$ cat config.mk
export PLATFORM = asap7
export DESIGN_NAME = instr_fetch_unit_flat
export DESIGN_NICKNAME = d
export VERILOG_FILES = /design/src/rtl/instr_fetch_unit_if.sv /design/src/rtl/instr_fetch_unit.sv /design/src/flat_wrapper.sv
export SDC_FILE = /design/constraint.sdc
export NUM_CORES = 1
export LEC_CHECK = 0
export BUFFER_PORTS_ARGS = -buffer_cell BUFx2_ASAP7_75t_R
export CAP_MARGIN = 20
export CORE_ASPECT_RATIO = 2
export CORE_MARGIN = 1
export CORE_UTILIZATION = 51
export CORNER = BC
export CTS_CLUSTER_DIAMETER = 40
export DETAILED_ROUTE_END_ITERATION = 6
export GPL_TIMING_DRIVEN = 0
export PLACE_DENSITY = 0.78
export SLEW_MARGIN = 20
export SYNTH_ARGS = -nofsm -noshare
export SYNTH_HDL_FRONTEND = slang
export SYNTH_SLANG_ARGS = --single-unit
$ cat constraint.sdc
# times in ps, capacitances in fF
create_clock -name clk -period 230 [get_ports clk]
set_clock_uncertainty 10 [all_clocks]
set_input_delay 23 -clock clk [delete_from_list [all_inputs] [get_ports clk]]
set_output_delay 23 -clock clk [all_outputs]
set_load 1 [all_outputs]
$ cat src/rtl/instr_fetch_unit_if.sv
// Bus between the instruction fetch unit, the control FSM and the instruction ROM.
// The master side (the FSM plus the ROM) drives the strobes and rom_data; the fetch unit is the slave.
interface instr_fetch_unit_if #(
  parameter int ADDR_W = 8,
  parameter int DATA_W = 16
);
  logic              en;
  logic              pc_load;
  logic              pc_inc;
  logic              ins_load;
  logic              jump_load;
  logic [ADDR_W-1:0] jump_addr;
  logic [ADDR_W-1:0] rom_addr;
  logic [DATA_W-1:0] rom_data;
  logic [ADDR_W-1:0] pc;
  logic [ADDR_W-1:0] pc_saved;
  logic [3:0]        opcode;
  logic [2:0]        op1_sel;
  logic [2:0]        op2_sel;
  logic [DATA_W-1:0] imm;
  logic              ir_valid;
  logic              two_byte;
  logic              imm_valid;

  modport master (
    output en, pc_load, pc_inc, ins_load, jump_load, jump_addr, rom_data,
    input  rom_addr, pc, pc_saved, opcode, op1_sel, op2_sel, imm,
           ir_valid, two_byte, imm_valid
  );

  modport slave (
    input  en, pc_load, pc_inc, ins_load, jump_load, jump_addr, rom_data,
    output rom_addr, pc, pc_saved, opcode, op1_sel, op2_sel, imm,
           ir_valid, two_byte, imm_valid
  );
endinterface

$ cat src/rtl/instr_fetch_unit.sv
// Instruction fetch: program counter, instruction register and the immediate word
// that follows the 2-byte opcodes MVI (4'b1100) and LDA (4'b1101).
module instr_fetch_unit #(
  parameter int              ADDR_W   = 8,
  parameter int              DATA_W   = 16,
  parameter logic [ADDR_W-1:0] RESET_PC = '0
) (
  input logic               clk,
  input logic               rst,
  instr_fetch_unit_if.slave bus
);

  typedef enum logic {FIRST, SECOND} word_state_t;

  word_state_t       state, state_nxt;
  logic [ADDR_W-1:0] pc_q;
  logic [ADDR_W-1:0] pc_saved_q;
  logic [9:0]        ir_q;          // IR[15:6]; the low six bits are never consumed
  logic [DATA_W-1:0] imm_q;
  logic              ir_valid_q;
  logic              two_byte_q;
  logic              imm_valid_q;

  logic              cap_ir;
  logic              cap_imm;
  logic              kill_imm;
  logic              is_two;

  assign is_two = (bus.rom_data[15:12] == 4'b1100) || (bus.rom_data[15:12] == 4'b1101);

  always_comb begin
    state_nxt = state;
    cap_ir    = 1'b0;
    cap_imm   = 1'b0;
    kill_imm  = 1'b0;
    if (bus.jump_load) begin
      // A jump abandons a pending second word and swallows a same-cycle ins_load.
      state_nxt = FIRST;
      kill_imm  = 1'b1;
    end else if (bus.ins_load) begin
      unique case (state)
        FIRST: begin
          cap_ir    = 1'b1;
          state_nxt = is_two ? SECOND : FIRST;
        end
        SECOND: begin
          cap_imm   = 1'b1;
          state_nxt = FIRST;
        end
        default: state_nxt = FIRST;
      endcase
    end
  end

  always_ff @(posedge clk) begin
    if (rst) begin
      state <= FIRST;
    end else if (bus.en) begin
      state <= state_nxt;
    end
  end

  always_ff @(posedge clk) begin
    if (rst) begin
      pc_q        <= RESET_PC;
      pc_saved_q  <= '0;
      ir_q        <= '0;
      imm_q       <= '0;
      ir_valid_q  <= 1'b0;
      two_byte_q  <= 1'b0;
      imm_valid_q <= 1'b0;
    end else if (bus.en) begin
      if (bus.pc_load) pc_saved_q <= pc_q;
      if (bus.jump_load) pc_q <= bus.jump_addr;
      else if (bus.pc_inc) pc_q <= pc_q + ADDR_W'(1);
      if (cap_ir) begin
        ir_q        <= bus.rom_data[15:6];
        ir_valid_q  <= 1'b1;
        two_byte_q  <= is_two;
        imm_valid_q <= 1'b0;
      end
      if (cap_imm) begin
        imm_q       <= bus.rom_data;
        imm_valid_q <= 1'b1;
      end
      if (kill_imm) imm_valid_q <= 1'b0;
    end
  end

  assign bus.rom_addr  = pc_q;
  assign bus.pc        = pc_q;
  assign bus.pc_saved  = pc_saved_q;
  assign bus.opcode    = ir_q[9:6];
  assign bus.op1_sel   = ir_q[5:3];
  assign bus.op2_sel   = ir_q[2:0];
  assign bus.imm       = imm_q;
  assign bus.ir_valid  = ir_valid_q;
  assign bus.two_byte  = two_byte_q;
  assign bus.imm_valid = imm_valid_q;

endmodule

$ cat src/flat_wrapper.sv
// flat-port wrapper written by rule: the top's interface ports become plain ports
module instr_fetch_unit_flat 
#(
  parameter int              ADDR_W   = 8,
  parameter int              DATA_W   = 16,
  parameter logic [ADDR_W-1:0] RESET_PC = '0
)
  (clk, rst, bus_en, bus_pc_load, bus_pc_inc, bus_ins_load, bus_jump_load, bus_jump_addr, bus_rom_data, bus_rom_addr, bus_pc, bus_pc_saved, bus_opcode, bus_op1_sel, bus_op2_sel, bus_imm, bus_ir_valid, bus_two_byte, bus_imm_valid);
  instr_fetch_unit_if #(.ADDR_W(ADDR_W), .DATA_W(DATA_W)) bus_i ();
  input logic clk;
  input logic rst;
  input wire logic [$bits(bus_i.en)-1:0] bus_en;
  input wire logic [$bits(bus_i.pc_load)-1:0] bus_pc_load;
  input wire logic [$bits(bus_i.pc_inc)-1:0] bus_pc_inc;
  input wire logic [$bits(bus_i.ins_load)-1:0] bus_ins_load;
  input wire logic [$bits(bus_i.jump_load)-1:0] bus_jump_load;
  input wire logic [$bits(bus_i.jump_addr)-1:0] bus_jump_addr;
  input wire logic [$bits(bus_i.rom_data)-1:0] bus_rom_data;
  output wire logic [$bits(bus_i.rom_addr)-1:0] bus_rom_addr;
  output wire logic [$bits(bus_i.pc)-1:0] bus_pc;
  output wire logic [$bits(bus_i.pc_saved)-1:0] bus_pc_saved;
  output wire logic [$bits(bus_i.opcode)-1:0] bus_opcode;
  output wire logic [$bits(bus_i.op1_sel)-1:0] bus_op1_sel;
  output wire logic [$bits(bus_i.op2_sel)-1:0] bus_op2_sel;
  output wire logic [$bits(bus_i.imm)-1:0] bus_imm;
  output wire logic [$bits(bus_i.ir_valid)-1:0] bus_ir_valid;
  output wire logic [$bits(bus_i.two_byte)-1:0] bus_two_byte;
  output wire logic [$bits(bus_i.imm_valid)-1:0] bus_imm_valid;
  assign bus_i.en = bus_en;
  assign bus_i.pc_load = bus_pc_load;
  assign bus_i.pc_inc = bus_pc_inc;
  assign bus_i.ins_load = bus_ins_load;
  assign bus_i.jump_load = bus_jump_load;
  assign bus_i.jump_addr = bus_jump_addr;
  assign bus_i.rom_data = bus_rom_data;
  assign bus_rom_addr = bus_i.rom_addr;
  assign bus_pc = bus_i.pc;
  assign bus_pc_saved = bus_i.pc_saved;
  assign bus_opcode = bus_i.opcode;
  assign bus_op1_sel = bus_i.op1_sel;
  assign bus_op2_sel = bus_i.op2_sel;
  assign bus_imm = bus_i.imm;
  assign bus_ir_valid = bus_i.ir_valid;
  assign bus_two_byte = bus_i.two_byte;
  assign bus_imm_valid = bus_i.imm_valid;
  instr_fetch_unit #(.ADDR_W(ADDR_W), .DATA_W(DATA_W), .RESET_PC(RESET_PC)) u_core (.clk(clk), .rst(rst), .bus(bus_i));
endmodule
$ cat asap7_excerpts/config.mk
# From asap7/config.mk (excerpt)
# A value set with ?= is a default, which the design's own settings replace.
export DONT_USE_CELLS          = *x1p*_ASAP7* *xp*_ASAP7*
export DONT_USE_CELLS          += SDF* ICG*
export PLACE_DENSITY ?= 0.60
export MIN_ROUTING_LAYER       ?= M2
export MIN_CLK_ROUTING_LAYER   ?= M4
export MAX_ROUTING_LAYER       ?= M7
$ cat asap7_excerpts/tech.lef
# From asap7/lef/asap7_tech_1x_201209.lef (excerpt)
LAYER M1
  TYPE ROUTING ;
  DIRECTION VERTICAL ;
  PITCH 0.036 ;
  WIDTH 0.018 ;
END M1
LAYER M2
  TYPE ROUTING ;
  DIRECTION HORIZONTAL ;
  WIDTH 0.018 ;
  PITCH 0.045 0.036 ;
END M2
LAYER M3
  TYPE ROUTING ;
  DIRECTION VERTICAL ;
  PITCH 0.036 ;
  WIDTH 0.018 ;
END M3
LAYER M4
  TYPE ROUTING ;
  DIRECTION HORIZONTAL ;
  PITCH 0.048 ;
  WIDTH 0.024 ;
END M4
LAYER M5
  TYPE ROUTING ;
  DIRECTION VERTICAL ;
  PITCH 0.048 ;
  WIDTH 0.024 ;
END M5
LAYER M6
  TYPE ROUTING ;
  DIRECTION HORIZONTAL ;
  PITCH 0.064 ;
  WIDTH 0.032 ;
END M6
LAYER M7
  TYPE ROUTING ;
  DIRECTION VERTICAL ;
  PITCH 0.064 ;
  WIDTH 0.032 ;
  TYPE ROUTING ;
  DIRECTION VERTICAL ;
END M7
# From asap7/lef/asap7sc7p5t_28_R_1x_220121a.lef (excerpt)
SITE asap7sc7p5t
  CLASS CORE ;
  SIZE 0.054 BY 0.270 ;
END asap7sc7p5t
$ cat asap7_excerpts/setRC.tcl
# From asap7/setRC.tcl (excerpt)
# kohm/um and fF/um, for estimates until the routed wires are extracted.
set_layer_rc -layer M2 -resistance 4.62311E-02 -capacitance 1.84542E-01
set_layer_rc -layer M3 -resistance 3.63251E-02 -capacitance 1.53955E-01
set_layer_rc -layer M4 -resistance 2.03083E-02 -capacitance 1.89434E-01
set_layer_rc -layer M5 -resistance 1.93005E-02 -capacitance 1.71593E-01
set_layer_rc -layer M6 -resistance 1.18619E-02 -capacitance 1.76146E-01
set_layer_rc -layer M7 -resistance 1.25311E-02 -capacitance 1.47030E-01
set_wire_rc -signal -resistance 3.23151E-02 -capacitance 1.73323E-01
set_wire_rc -clock -resistance 5.13971E-02 -capacitance 1.44549E-01
$ cat asap7_excerpts/cells.lib
/* An excerpt, not the whole library; the values are those that the flow read. It holds, for a
   selection of cell families, the type with the most instances after synthesis of run 1. Some cells
   of the worst setup path after synthesis of run 1 are included. Delay tables are given for some
   arcs of that path, cut to the rows and columns near its slews and loads. Further tables are
   examples, with their first few index points only. Units and nominal conditions, the same in each
   file, are given once. Everything else is left out. */
/* asap7/lib/NLDM/asap7sc7p5t_INVBUF_RVT_FF_nldm_220122.lib.gz */
library (asap7sc7p5t_INVBUF_RVT_FF_nldm_211120) {
  delay_model : table_lookup;
  capacitive_load_unit (1,ff);
  leakage_power_unit : "1pW";
  time_unit : "1ps";
  voltage_unit : "1V";
  input_threshold_pct_fall : 50;
  input_threshold_pct_rise : 50;
  nom_temperature : 0;
  nom_voltage : 0.77;
  output_threshold_pct_fall : 50;
  output_threshold_pct_rise : 50;
  slew_lower_threshold_pct_fall : 10;
  slew_lower_threshold_pct_rise : 10;
  slew_upper_threshold_pct_fall : 90;
  slew_upper_threshold_pct_rise : 90;
  operating_conditions (PVT_0P77V_0C) {
    process : 1;
    temperature : 0;
    voltage : 0.77;
  }
  cell (INVx1_ASAP7_75t_R) {
    area : 0.04374;
    leakage_power () {
      value : 32.6162;
    }
    pin (Y) {
      direction : output;
      function : "!A";
    }
    pin (A) {
      direction : input;
      capacitance : 0.683716;
    }
  }
}
/* asap7/lib/NLDM/asap7sc7p5t_SIMPLE_RVT_FF_nldm_211120.lib.gz */
library (asap7sc7p5t_SIMPLE_RVT_FF_nldm_250407) {
  lu_table_template (delay_template_7x7) {
    variable_1 : input_net_transition;
    variable_2 : total_output_net_capacitance;
  }
  cell (AND4x2_ASAP7_75t_R) {
    area : 0.11664;
    pin (Y) {
      direction : output;
      function : "(A * B * C * D)";
      timing () {
        related_pin : "D";
        timing_sense : positive_unate;
        timing_type : combinational;
        cell_rise (delay_template_7x7) {
          index_1 ("5, 10, 20");
          index_2 ("1.44, 2.88, 5.76");
          values ( \
            "26.2911, 29.5639, 34.8911", \
            "26.9154, 30.1883, 35.5136", \
            "27.9629, 31.232, 36.5554" \
          );
        }
      }
    }
    pin (A) {
      direction : input;
      capacitance : 0.656848;
    }
    pin (B) {
      direction : input;
      capacitance : 0.613642;
    }
    pin (C) {
      direction : input;
      capacitance : 0.611367;
    }
    pin (D) {
      direction : input;
      capacitance : 0.629098;
    }
  }
  cell (NAND2x1_ASAP7_75t_R) {
    area : 0.08748;
    cell_leakage_power : 73.0228;
    leakage_power () {
      value : 73.0228;
    }
    pin (Y) {
      direction : output;
      function : "(!A) + (!B)";
      timing () {
        related_pin : "A";
        timing_sense : negative_unate;
        timing_type : combinational;
        cell_rise (delay_template_7x7) {
          index_1 ("10, 20");
          index_2 ("0.72, 1.44");
          values ( \
            "9.39398, 11.4082", \
            "12.2943, 14.6909" \
          );
        }
      }
    }
    pin (A) {
      direction : input;
      capacitance : 1.07898;
    }
    pin (B) {
      direction : input;
      capacitance : 1.08055;
    }
  }
  cell (OR4x1_ASAP7_75t_R) {
    area : 0.10206;
    pin (Y) {
      direction : output;
      function : "(A) + (B) + (C) + (D)";
      timing () {
        related_pin : "C";
        timing_sense : positive_unate;
        timing_type : combinational;
        cell_fall (delay_template_7x7) {
          index_1 ("20, 40, 80");
          index_2 ("0.72, 1.44, 2.88");
          values ( \
            "27.6714, 30.5369, 35.2469", \
            "30.6466, 33.6204, 38.3894", \
            "35.292, 38.3431, 43.2666" \
          );
        }
      }
    }
    pin (A) {
      direction : input;
      capacitance : 0.65693;
    }
    pin (B) {
      direction : input;
      capacitance : 0.613645;
    }
    pin (C) {
      direction : input;
      capacitance : 0.612334;
    }
    pin (D) {
      direction : input;
      capacitance : 0.630443;
    }
  }
  cell (OR5x1_ASAP7_75t_R) {
    area : 0.11664;
    pin (Y) {
      direction : output;
      function : "(A) + (B) + (C) + (D) + (E)";
      timing () {
        related_pin : "A";
        timing_sense : positive_unate;
        timing_type : combinational;
        cell_fall (delay_template_7x7) {
          index_1 ("20, 40");
          index_2 ("2.88, 5.76");
          values ( \
            "36.6507, 45.1517", \
            "41.723, 50.2192" \
          );
        }
      }
    }
    pin (A) {
      direction : input;
      capacitance : 0.56734;
    }
    pin (B) {
      direction : input;
      capacitance : 0.522478;
    }
    pin (C) {
      direction : input;
      capacitance : 0.520474;
    }
    pin (D) {
      direction : input;
      capacitance : 0.52088;
    }
    pin (E) {
      direction : input;
      capacitance : 0.561649;
    }
  }
}
/* asap7/lib/NLDM/asap7sc7p5t_SEQ_RVT_FF_nldm_220123.lib */
library (asap7sc7p5t_SEQ_RVT_FF_nldm_220123) {
  lu_table_template (delay_template_7x7) {
    variable_1 : input_net_transition;
    variable_2 : total_output_net_capacitance;
  }
  power_lut_template (passive_power_template_7x1) {
    variable_1 : input_transition_time;
  }
  cell (DFFHQNx1_ASAP7_75t_R) {
    area : 0.2916;
    leakage_power () {
      value : 150.698;
    }
    pin (QN) {
      direction : output;
      function : "IQN";
      timing () {
        related_pin : "CLK";
        timing_sense : non_unate;
        timing_type : rising_edge;
        cell_fall (delay_template_7x7) {
          index_1 ("5, 10, 20");
          index_2 ("2.88, 5.76");
          values ( \
            "41.5655, 50.4255", \
            "43.095, 51.954", \
            "45.8049, 54.6668" \
          );
        }
      }
    }
    pin (CLK) {
      direction : input;
      capacitance : 0.52201;
      internal_power () {
        when : "(!D * !QN)";
        fall_power (passive_power_template_7x1) {
          index_1 ("5, 10");
          values ( \
            "0.729938, 0.724046" \
          );
        }
      }
    }
    pin (D) {
      direction : input;
      capacitance : 0.62135;
    }
    ff (IQN,IQNN) {
      clocked_on : "CLK";
      next_state : "!D";
    }
  }
}
Use of the excerpt's cells after synthesis of run 1
cells by type
  library cell      number  total area (µm²)
  INVx1             54      2.362
  DFFHQNx1          46      13.414
  NAND2x1           38      3.324
  OR4x1             2       0.204
  AND4x2            1       0.117
  OR5x1             1       0.117
  other types (22)  107     11.183
  all cells         249     30.720

Slew, load and delay along the worst setup path after synthesis of run 1
Ideal clock, no wire load.

start of the path
  path type = reg2reg
  launch clock arrival = 0.0 ps

arcs
  library cell  arc      edges       input slew (ps)  fanout  load capacitance (fF)  arc delay (ps)  arrival at the output (ps)
  DFFHQNx1      CLK->QN  rise->fall  0.0              8       4.92                   46.3            46.3
  OR5x1         A->Y     fall->fall  34.3             4       2.97                   40.5            86.9
  OR4x1         C->Y     fall->fall  23.3             1       1.05                   29.5            116.3
  NAND2x1       A->Y     fall->rise  12.0             1       0.63                   9.7             126.1
  AND4x2        D->Y     rise->rise  10.3             1       0.62                   25.1            151.1

end of the path
  data arrival time = 151.1 ps
  data required time = 204.6 ps
  path slack = 53.5 ps

==> impl_metrics.json, run 1 <==
{
  "syn_to_final_growth_pct": 35.4,
  "drive_gt1_frac": 0.536,
  "h-tree-depth": 2,
  "status": "completed",
  "crit_required_ps": 197,
  "post-cts-setup-buffers": 0,
  "yosys_warnings": 1,
  "post-route-util": 0.706,
  "cts.hold.buffers_added": 25,
  "clkTransAtPathRegs_ps": 19,
  "crit_type": "reg2out",
  "coreArea_um2": 58.9,
  "avgSynthCellArea_um2": 0.123,
  "root_buffer": "BUFx4",
  "dr.pass1.iters": 3,
  "rows": 40,
  "grt_max_degree": 13,
  "ff2ff_path_depth": 4,
  "io_pins": 84,
  "yosysTopAreaCellShare": 0.437,
  "hold_viol": 0,
  "tritoncts": "done",
  "numCtsBuffers": 5,
  "powerDensity_nw_per_um2": 13900,
  "synth_area_um2": 30.7,
  "arrival_ps": 154,
  "grt_pass1_wl_mm": 1.10,
  "antenna_cells": 0,
  "wirelength_um": 666,
  "place_ws_ps": 42.4,
  "period_needed_ps": 187,
  "viasPerCell": 5.59,
  "setup-violations-final": 0,
  "fin_nets": 395,
  "grt_use_total": 0.0863,
  "ctsLongestPathBuffers": 2,
  "worst_slack_ps": 43.5,
  "synthTopCellsByArea": "DFFHQNx1 44%, OA211x2 13%, NAND2x1 11%, INVx1 7.7%, BUFx2 4.0%",
  "drc": 0,
  "worstHoldPathType": "in2reg",
  "io_buffers": 81,
  "die_area_um2": 97.1,
  "hold-worst-slack_ps": 0.704,
  "ctsResizeCount": 0,
  "vdd_drop_max_mv": 7.72,
  "crit_fanout": 8,
  "startpoint_type": "flop",
  "yosysUniqueCellTypes": 28,
  "grt_pass1_vias": 2542,
  "yosys.area.top_type": "DFFHQNx1",
  "ys_ff_latch": 46,
  "cts_num_sinks": 46,
  "dp_hpwl_um": 522,
  "fmax_mhz": 5360,
  "routedWlPerCell_um": 1.50,
  "max_slew_margin": 0.825,
  "p_total_uw": 579,
  "syn-num-nets": 280,
  "synthCells": 249,
  "tightest_slew_ps": 56.1,
  "chipHeight_um": 13.0,
  "vias": 2484,
  "critPathCaptureType": "output pin",
  "hold_depth": 4,
  "die_w_um": 7.49,
  "min_period_over_period": 0.811,
  "seq_area_frac_synth": 0.437,
  "setup_tns_ps": 0,
  "final_common_cell": "BUFx2",
  "final-max-slew-violation-count": 0,
  "grt_overflow": 0,
  "grt_setup_unrepaired": "no",
  "seq_area_um2": 13.4,
  "first_iter_violations": 47,
  "cap_violations": 0,
  "multi_input_area_um2": 13.0,
  "start_util": 0.522,
  "place.gp.congestion": 0.511,
  "fill_cells": 330,
  "leakage_nw": 25.5,
  "clk_latency_ps": 42,
  "postRouteAntennaNets": 0,
  "final_cell_mix": "127 x BUFx2, 54 x INVx1, 46 x DFFHQNx1"
}
[metrics by stage]
stage	std cells	instance area (um2)
3_3_place_gp	410	39.0
3_5_place_dp	410	39.0
4_1_cts	442	41.4
2_1_floorplan	249	30.7
5_1_grt	444	41.6
6_report	444	41.6
[path summary, 6_finish.rpt]
path | start | end | slack (ps)
max | u_core.bus.pc[0] | bus_rom_addr[0] | 43
min | bus_en | u_core.state | 0.7
max reg2reg | u_core.bus.pc[0] | u_core.bus.pc[7] | 44
min reg2reg | u_core.bus.ir_valid | u_core.bus.ir_valid | 26
[logic make-up after synthesis]
logic type / synth area share
AOI/OAI and AO/OA: 0.242
buffers and inverters: 0.141
DFF: 0.437
and+or+nand+nor: 0.180
[per-layer routing]
layer | GRT usage | part of all wire | routed length, um
M4 | 0.0333 | 0.074 | 49
M6 | 0 | 0 | 0
M7 | 0 | 0 | 0
M2 | 0.141 | 0.32 | 211
M5 | 0.0373 | 0.063 | 42
M3 | 0.204 | 0.55 | 363
[Yosys cell counts]
library cell,number
BUFx3,5
AOI211x1,1
AO21x1,6
OA211x2,35
OR3x1,4
DFFHQNx1,46
BUFx2,17
AND4x2,1
AO221x1,2
AND3x1,2
OR5x1,1
OAI21x1,3
AND5x1,1
AO32x1,3
OR3x4,1
AND2x2,4
NOR3x1,1
BUFx6f,2
NOR2x1,1
OR4x1,2
AO221x2,1
OA21x2,10
OR2x2,2
INVx1,54
AO22x1,1
AOI21x1,3
NAND2x1,38
OR4x2,2
[critical path, stage by stage, from the launching register on]
cell and delay (ps):
DFFHQNx1 57, INVx1 21, BUFx2 19, BUFx2 13
[state kept, by name (all words and copies together) (netlist names)]
register and count:
u_core.bus.imm_valid 1, u_core.bus.pc 8, u_core.bus.pc_saved 8, u_core.bus.ir_valid 1, u_core.bus.imm 16, u_core.state 1
u_core.ir_q 10, u_core.bus.two_byte 1
[area by class of cell]
class | count | share of cell area
buffer | 24 | 0.0473
clock buffer | 7 | 0.0158
inverter | 54 | 0.0568
multi-input combinational | 125 | 0.312
sequential | 46 | 0.323
tap | 80 | 0.0561
timing repair buffer | 108 | 0.189
[where the power goes]
part / internal (mW) / total (mW) / switching, mW
Combinational: 0.0560 / 0.0998 / 0.0438
Clock: 0.0636 / 0.154 / 0.0909
Sequential: 0.314 / 0.324 / 0.0101
Total: 0.434 / 0.579 / 0.145
No activity file was read; power rests on OpenSTA's default activity.
==> run 2: changes to the inputs <==
--- a/config.mk
+++ b/config.mk
@@ -5,16 +5,17 @@
 export SDC_FILE = /design/constraint.sdc
 export NUM_CORES = 1
 export LEC_CHECK = 0
+export ABC_AREA = 1
 export BUFFER_PORTS_ARGS = -buffer_cell BUFx2_ASAP7_75t_R
 export CAP_MARGIN = 20
 export CORE_ASPECT_RATIO = 2
 export CORE_MARGIN = 1
-export CORE_UTILIZATION = 51
+export CORE_UTILIZATION = 52
 export CORNER = BC
 export CTS_CLUSTER_DIAMETER = 40
 export DETAILED_ROUTE_END_ITERATION = 6
 export GPL_TIMING_DRIVEN = 0
-export PLACE_DENSITY = 0.78
+export PLACE_DENSITY = 0.79
 export SLEW_MARGIN = 20
 export SYNTH_ARGS = -nofsm -noshare
 export SYNTH_HDL_FRONTEND = slang
==> constraint.sdc (replaced) <==
# times in ps, capacitances in fF
create_clock -name clk -period 190 [get_ports clk]
set_clock_uncertainty 10 [all_clocks]
set_input_delay 19 -clock clk [delete_from_list [all_inputs] [get_ports clk]]
set_output_delay 19 -clock clk [all_outputs]
set_load 1 [all_outputs]
==> run 2 against run 1 <==
  * Power grew 26%
  * Die area increased by 2.6%
  * Critical path type unchanged
  * Synthesized cell count did not move
  * Core utilization up 2.7 points
==> impl_metrics.json, run 2 <==
{
  "design_area_um2": 44.7,
  "root_buffer": "BUFx4",
  "multi_input_area_um2": 14.8,
  "grt_setup_unrepaired": "no",
  "synthCells": 249,
  "vias": 2448,
  "yosysTopAreaCellShare": 0.414,
  "tritoncts": "done",
  "h-tree-depth": 2,
  "placed_area_um2": 40.8,
  "setup_tns_ps": 0,
  "hold_viol": 0,
  "viasPerCell": 5.26,
  "fill_cells": 334,
  "cts.hold.buffers_added": 44,
  "setup-violations-final": 0,
  "ctsLongestPathBuffers": 2,
  "place.gp.congestion": 0.500,
  "grt_pass1_vias": 2555,
  "synthTopCellsByArea": "DFFHQNx1 41%, AOI21x1 8.6%, OAI21x1 7.6%, INVx1 6.8%, NAND2x1 6.5%",
  "clk_latency_ps": 43,
  "max_slew_margin": 0.832,
  "start_util": 0.531,
  "syn-num-nets": 280,
  "io_pins": 84,
  "seq_area_um2": 13.4,
  "post-route-util": 0.733,
  "crit_fanout": 4,
  "crit_chain": "INVx1 > BUFx2 > BUFx2",
  "powerDensity_nw_per_um2": 16300,
  "hold-worst-slack_ps": 1.35,
  "avgSynthCellArea_um2": 0.130,
  "crit_required_ps": 161,
  "min_period_over_period": 0.913,
  "dr.pass1.iters": 2,
  "ys.flop_type": "DFFHQNx1",
  "worstHoldPathType": "in2reg",
  "chipHeight_um": 13.2,
  "crit_type": "reg2out",
  "routedWlPerCell_um": 1.43,
  "grt_overflow": 0,
  "antenna_cells": 0,
  "grt_max_degree": 14,
  "ys_ff_latch": 46,
  "rows": 41,
  "rr_startpoint": "u_core.bus.pc[0]",
  "cpPeakStageDelay_ps": 52,
  "coreArea_um2": 61.0,
  "final-max-slew-violation-count": 0,
  "fin_nets": 414,
  "die_w_um": 7.58,
  "cts_num_sinks": 46,
  "period_needed_ps": 173,
  "slowest_stage": "DFFHQNx1",
  "startpoint_type": "flop",
  "synth_area_um2": 32.4,
  "die_area_um2": 99.7,
  "yosysUniqueCellTypes": 26,
  "synthArstFlopShare": 0,
  "largest_reg_flops": 16,
  "drive_gt1_frac": 0.478,
  "critPathCaptureType": "output pin",
  "ys_top_cells_by_count": "50 x INVx1, 46 x DFFHQNx1, 24 x AOI21x1, 24 x NAND2x1, 21 x OAI21x1",
  "clkTransAtPathRegs_ps": 19,
  "grt_pass1_wl_mm": 1.13,
  "seq_area_frac_synth": 0.414,
  "final_cell_mix": "141 x BUFx2, 50 x INVx1, 46 x DFFHQNx1",
  "wirelength_um": 666,
  "arrival_ps": 144,
  "dp_hpwl_um": 506,
  "ctsResizeCount": 0,
  "yosys_warnings": 1,
  "syn_to_final_growth_pct": 38.2,
  "status": "completed",
  "cap_violations": 0,
  "synth_most_common_cell": "INVx1",
  "min_from": "bus_jump_load",
  "fmax_mhz": 5770,
  "post-cts-setup-buffers": 0,
  "numCtsBuffers": 5,
  "final_common_cell": "BUFx2",
  "io_buffers": 83,
  "leakage_nw": 25.2,
  "postRouteAntennaNets": 0,
  "crit_top_cell": "BUFx2",
  "first_iter_violations": 11,
  "vdd_drop_max_mv": 9.41,
  "yosys.area.top_type": "DFFHQNx1",
  "drc": 0,
  "grt_use_total": 0.0855,
  "critical_path.startpoint": "u_core.bus.pc[0]",
  "tightest_slew_ps": 53.7
}
## run 2: cell types whose count changed after synthesis, sizes merged, moves of 2 or more
cell | before | now
INV | 54 | 52
AO21 | 6 | 3
OA211 | 35 | 8
NOR2 | 1 | 17
AO221 | 3 | 0
AOI21 | 3 | 24
AOI211 | 1 | 11
OAI21 | 3 | 21
OR3 | 5 | 0
AO32 | 3 | 0
NAND2 | 38 | 25
BUF | 24 | 19
OR4 | 4 | 0
## run 2: kinds of logic (layout without fill, tap and decap cells)
kind of cell           after synthesis  after routing  synth area share
AOI/OAI and AO/OA                   80             80             0.307
buffers and inverters               71            205             0.129
DFF                                 46             46             0.414
and+or+nand+nor                     52             52             0.150
## run 2: worst max-delay path: cells and delay by family (launching register included)
kind,cells,cell delay (ps)
buffers and inverters,3,49
flip-flops,1,52
## run 2: per-stage QoR
stage / setup slack (ps) / power [mW] / std cells
floorplan: 34.3 / 0.481 / 249
global placement: 28.2 / 0.526 / 414
detailed placement: 26.9 / 0.527 / 414
CTS: 16.4 / 0.734 / 465
global route: 9.95 / 0.750 / 465
finish: 16.5 / 0.730 / 465
## run 2: where the power goes
group,internal [mW],leakage [nW],switching [mW]
Sequential,0.380,7.53,0.0116
Combinational,0.0731,17.2,0.0684
Clock,0.0790,0.516,0.118
Total,0.532,25.2,0.198
## run 2: cell type report
class,instances,share of cell area
buffer,19,0.0391
clock buffer,6,0.0140
clock inverter,1,0.00163
inverter,52,0.0541
multi-input combinational,132,0.331
sequential,46,0.300
tap,82,0.0535
timing repair buffer,127,0.207
## run 2: worst paths after layout
path | depth (start not counted) | slack [ps] | endpoint
worst max-delay path | 3 | 17 | bus_rom_addr[0]
worst min-delay path | 4 | 1 | u_core.bus.pc[5]
worst max register to register | 6 | 29 | u_core.bus.pc[3]
worst min register to register | 1 | 26 | u_core.ir_q[4]
## run 2: per-layer routing
layer / wire length [um] / up-vias / GRT usage
M7: 0 / - / 0
M6: 0 / 0 / 0
M5: 38 / 0 / 0.0406
M4: 57 / 41 / 0.0355
M3: 327 / 120 / 0.173
M2: 243 / 1239 / 0.168
M1: - / 1048 / -
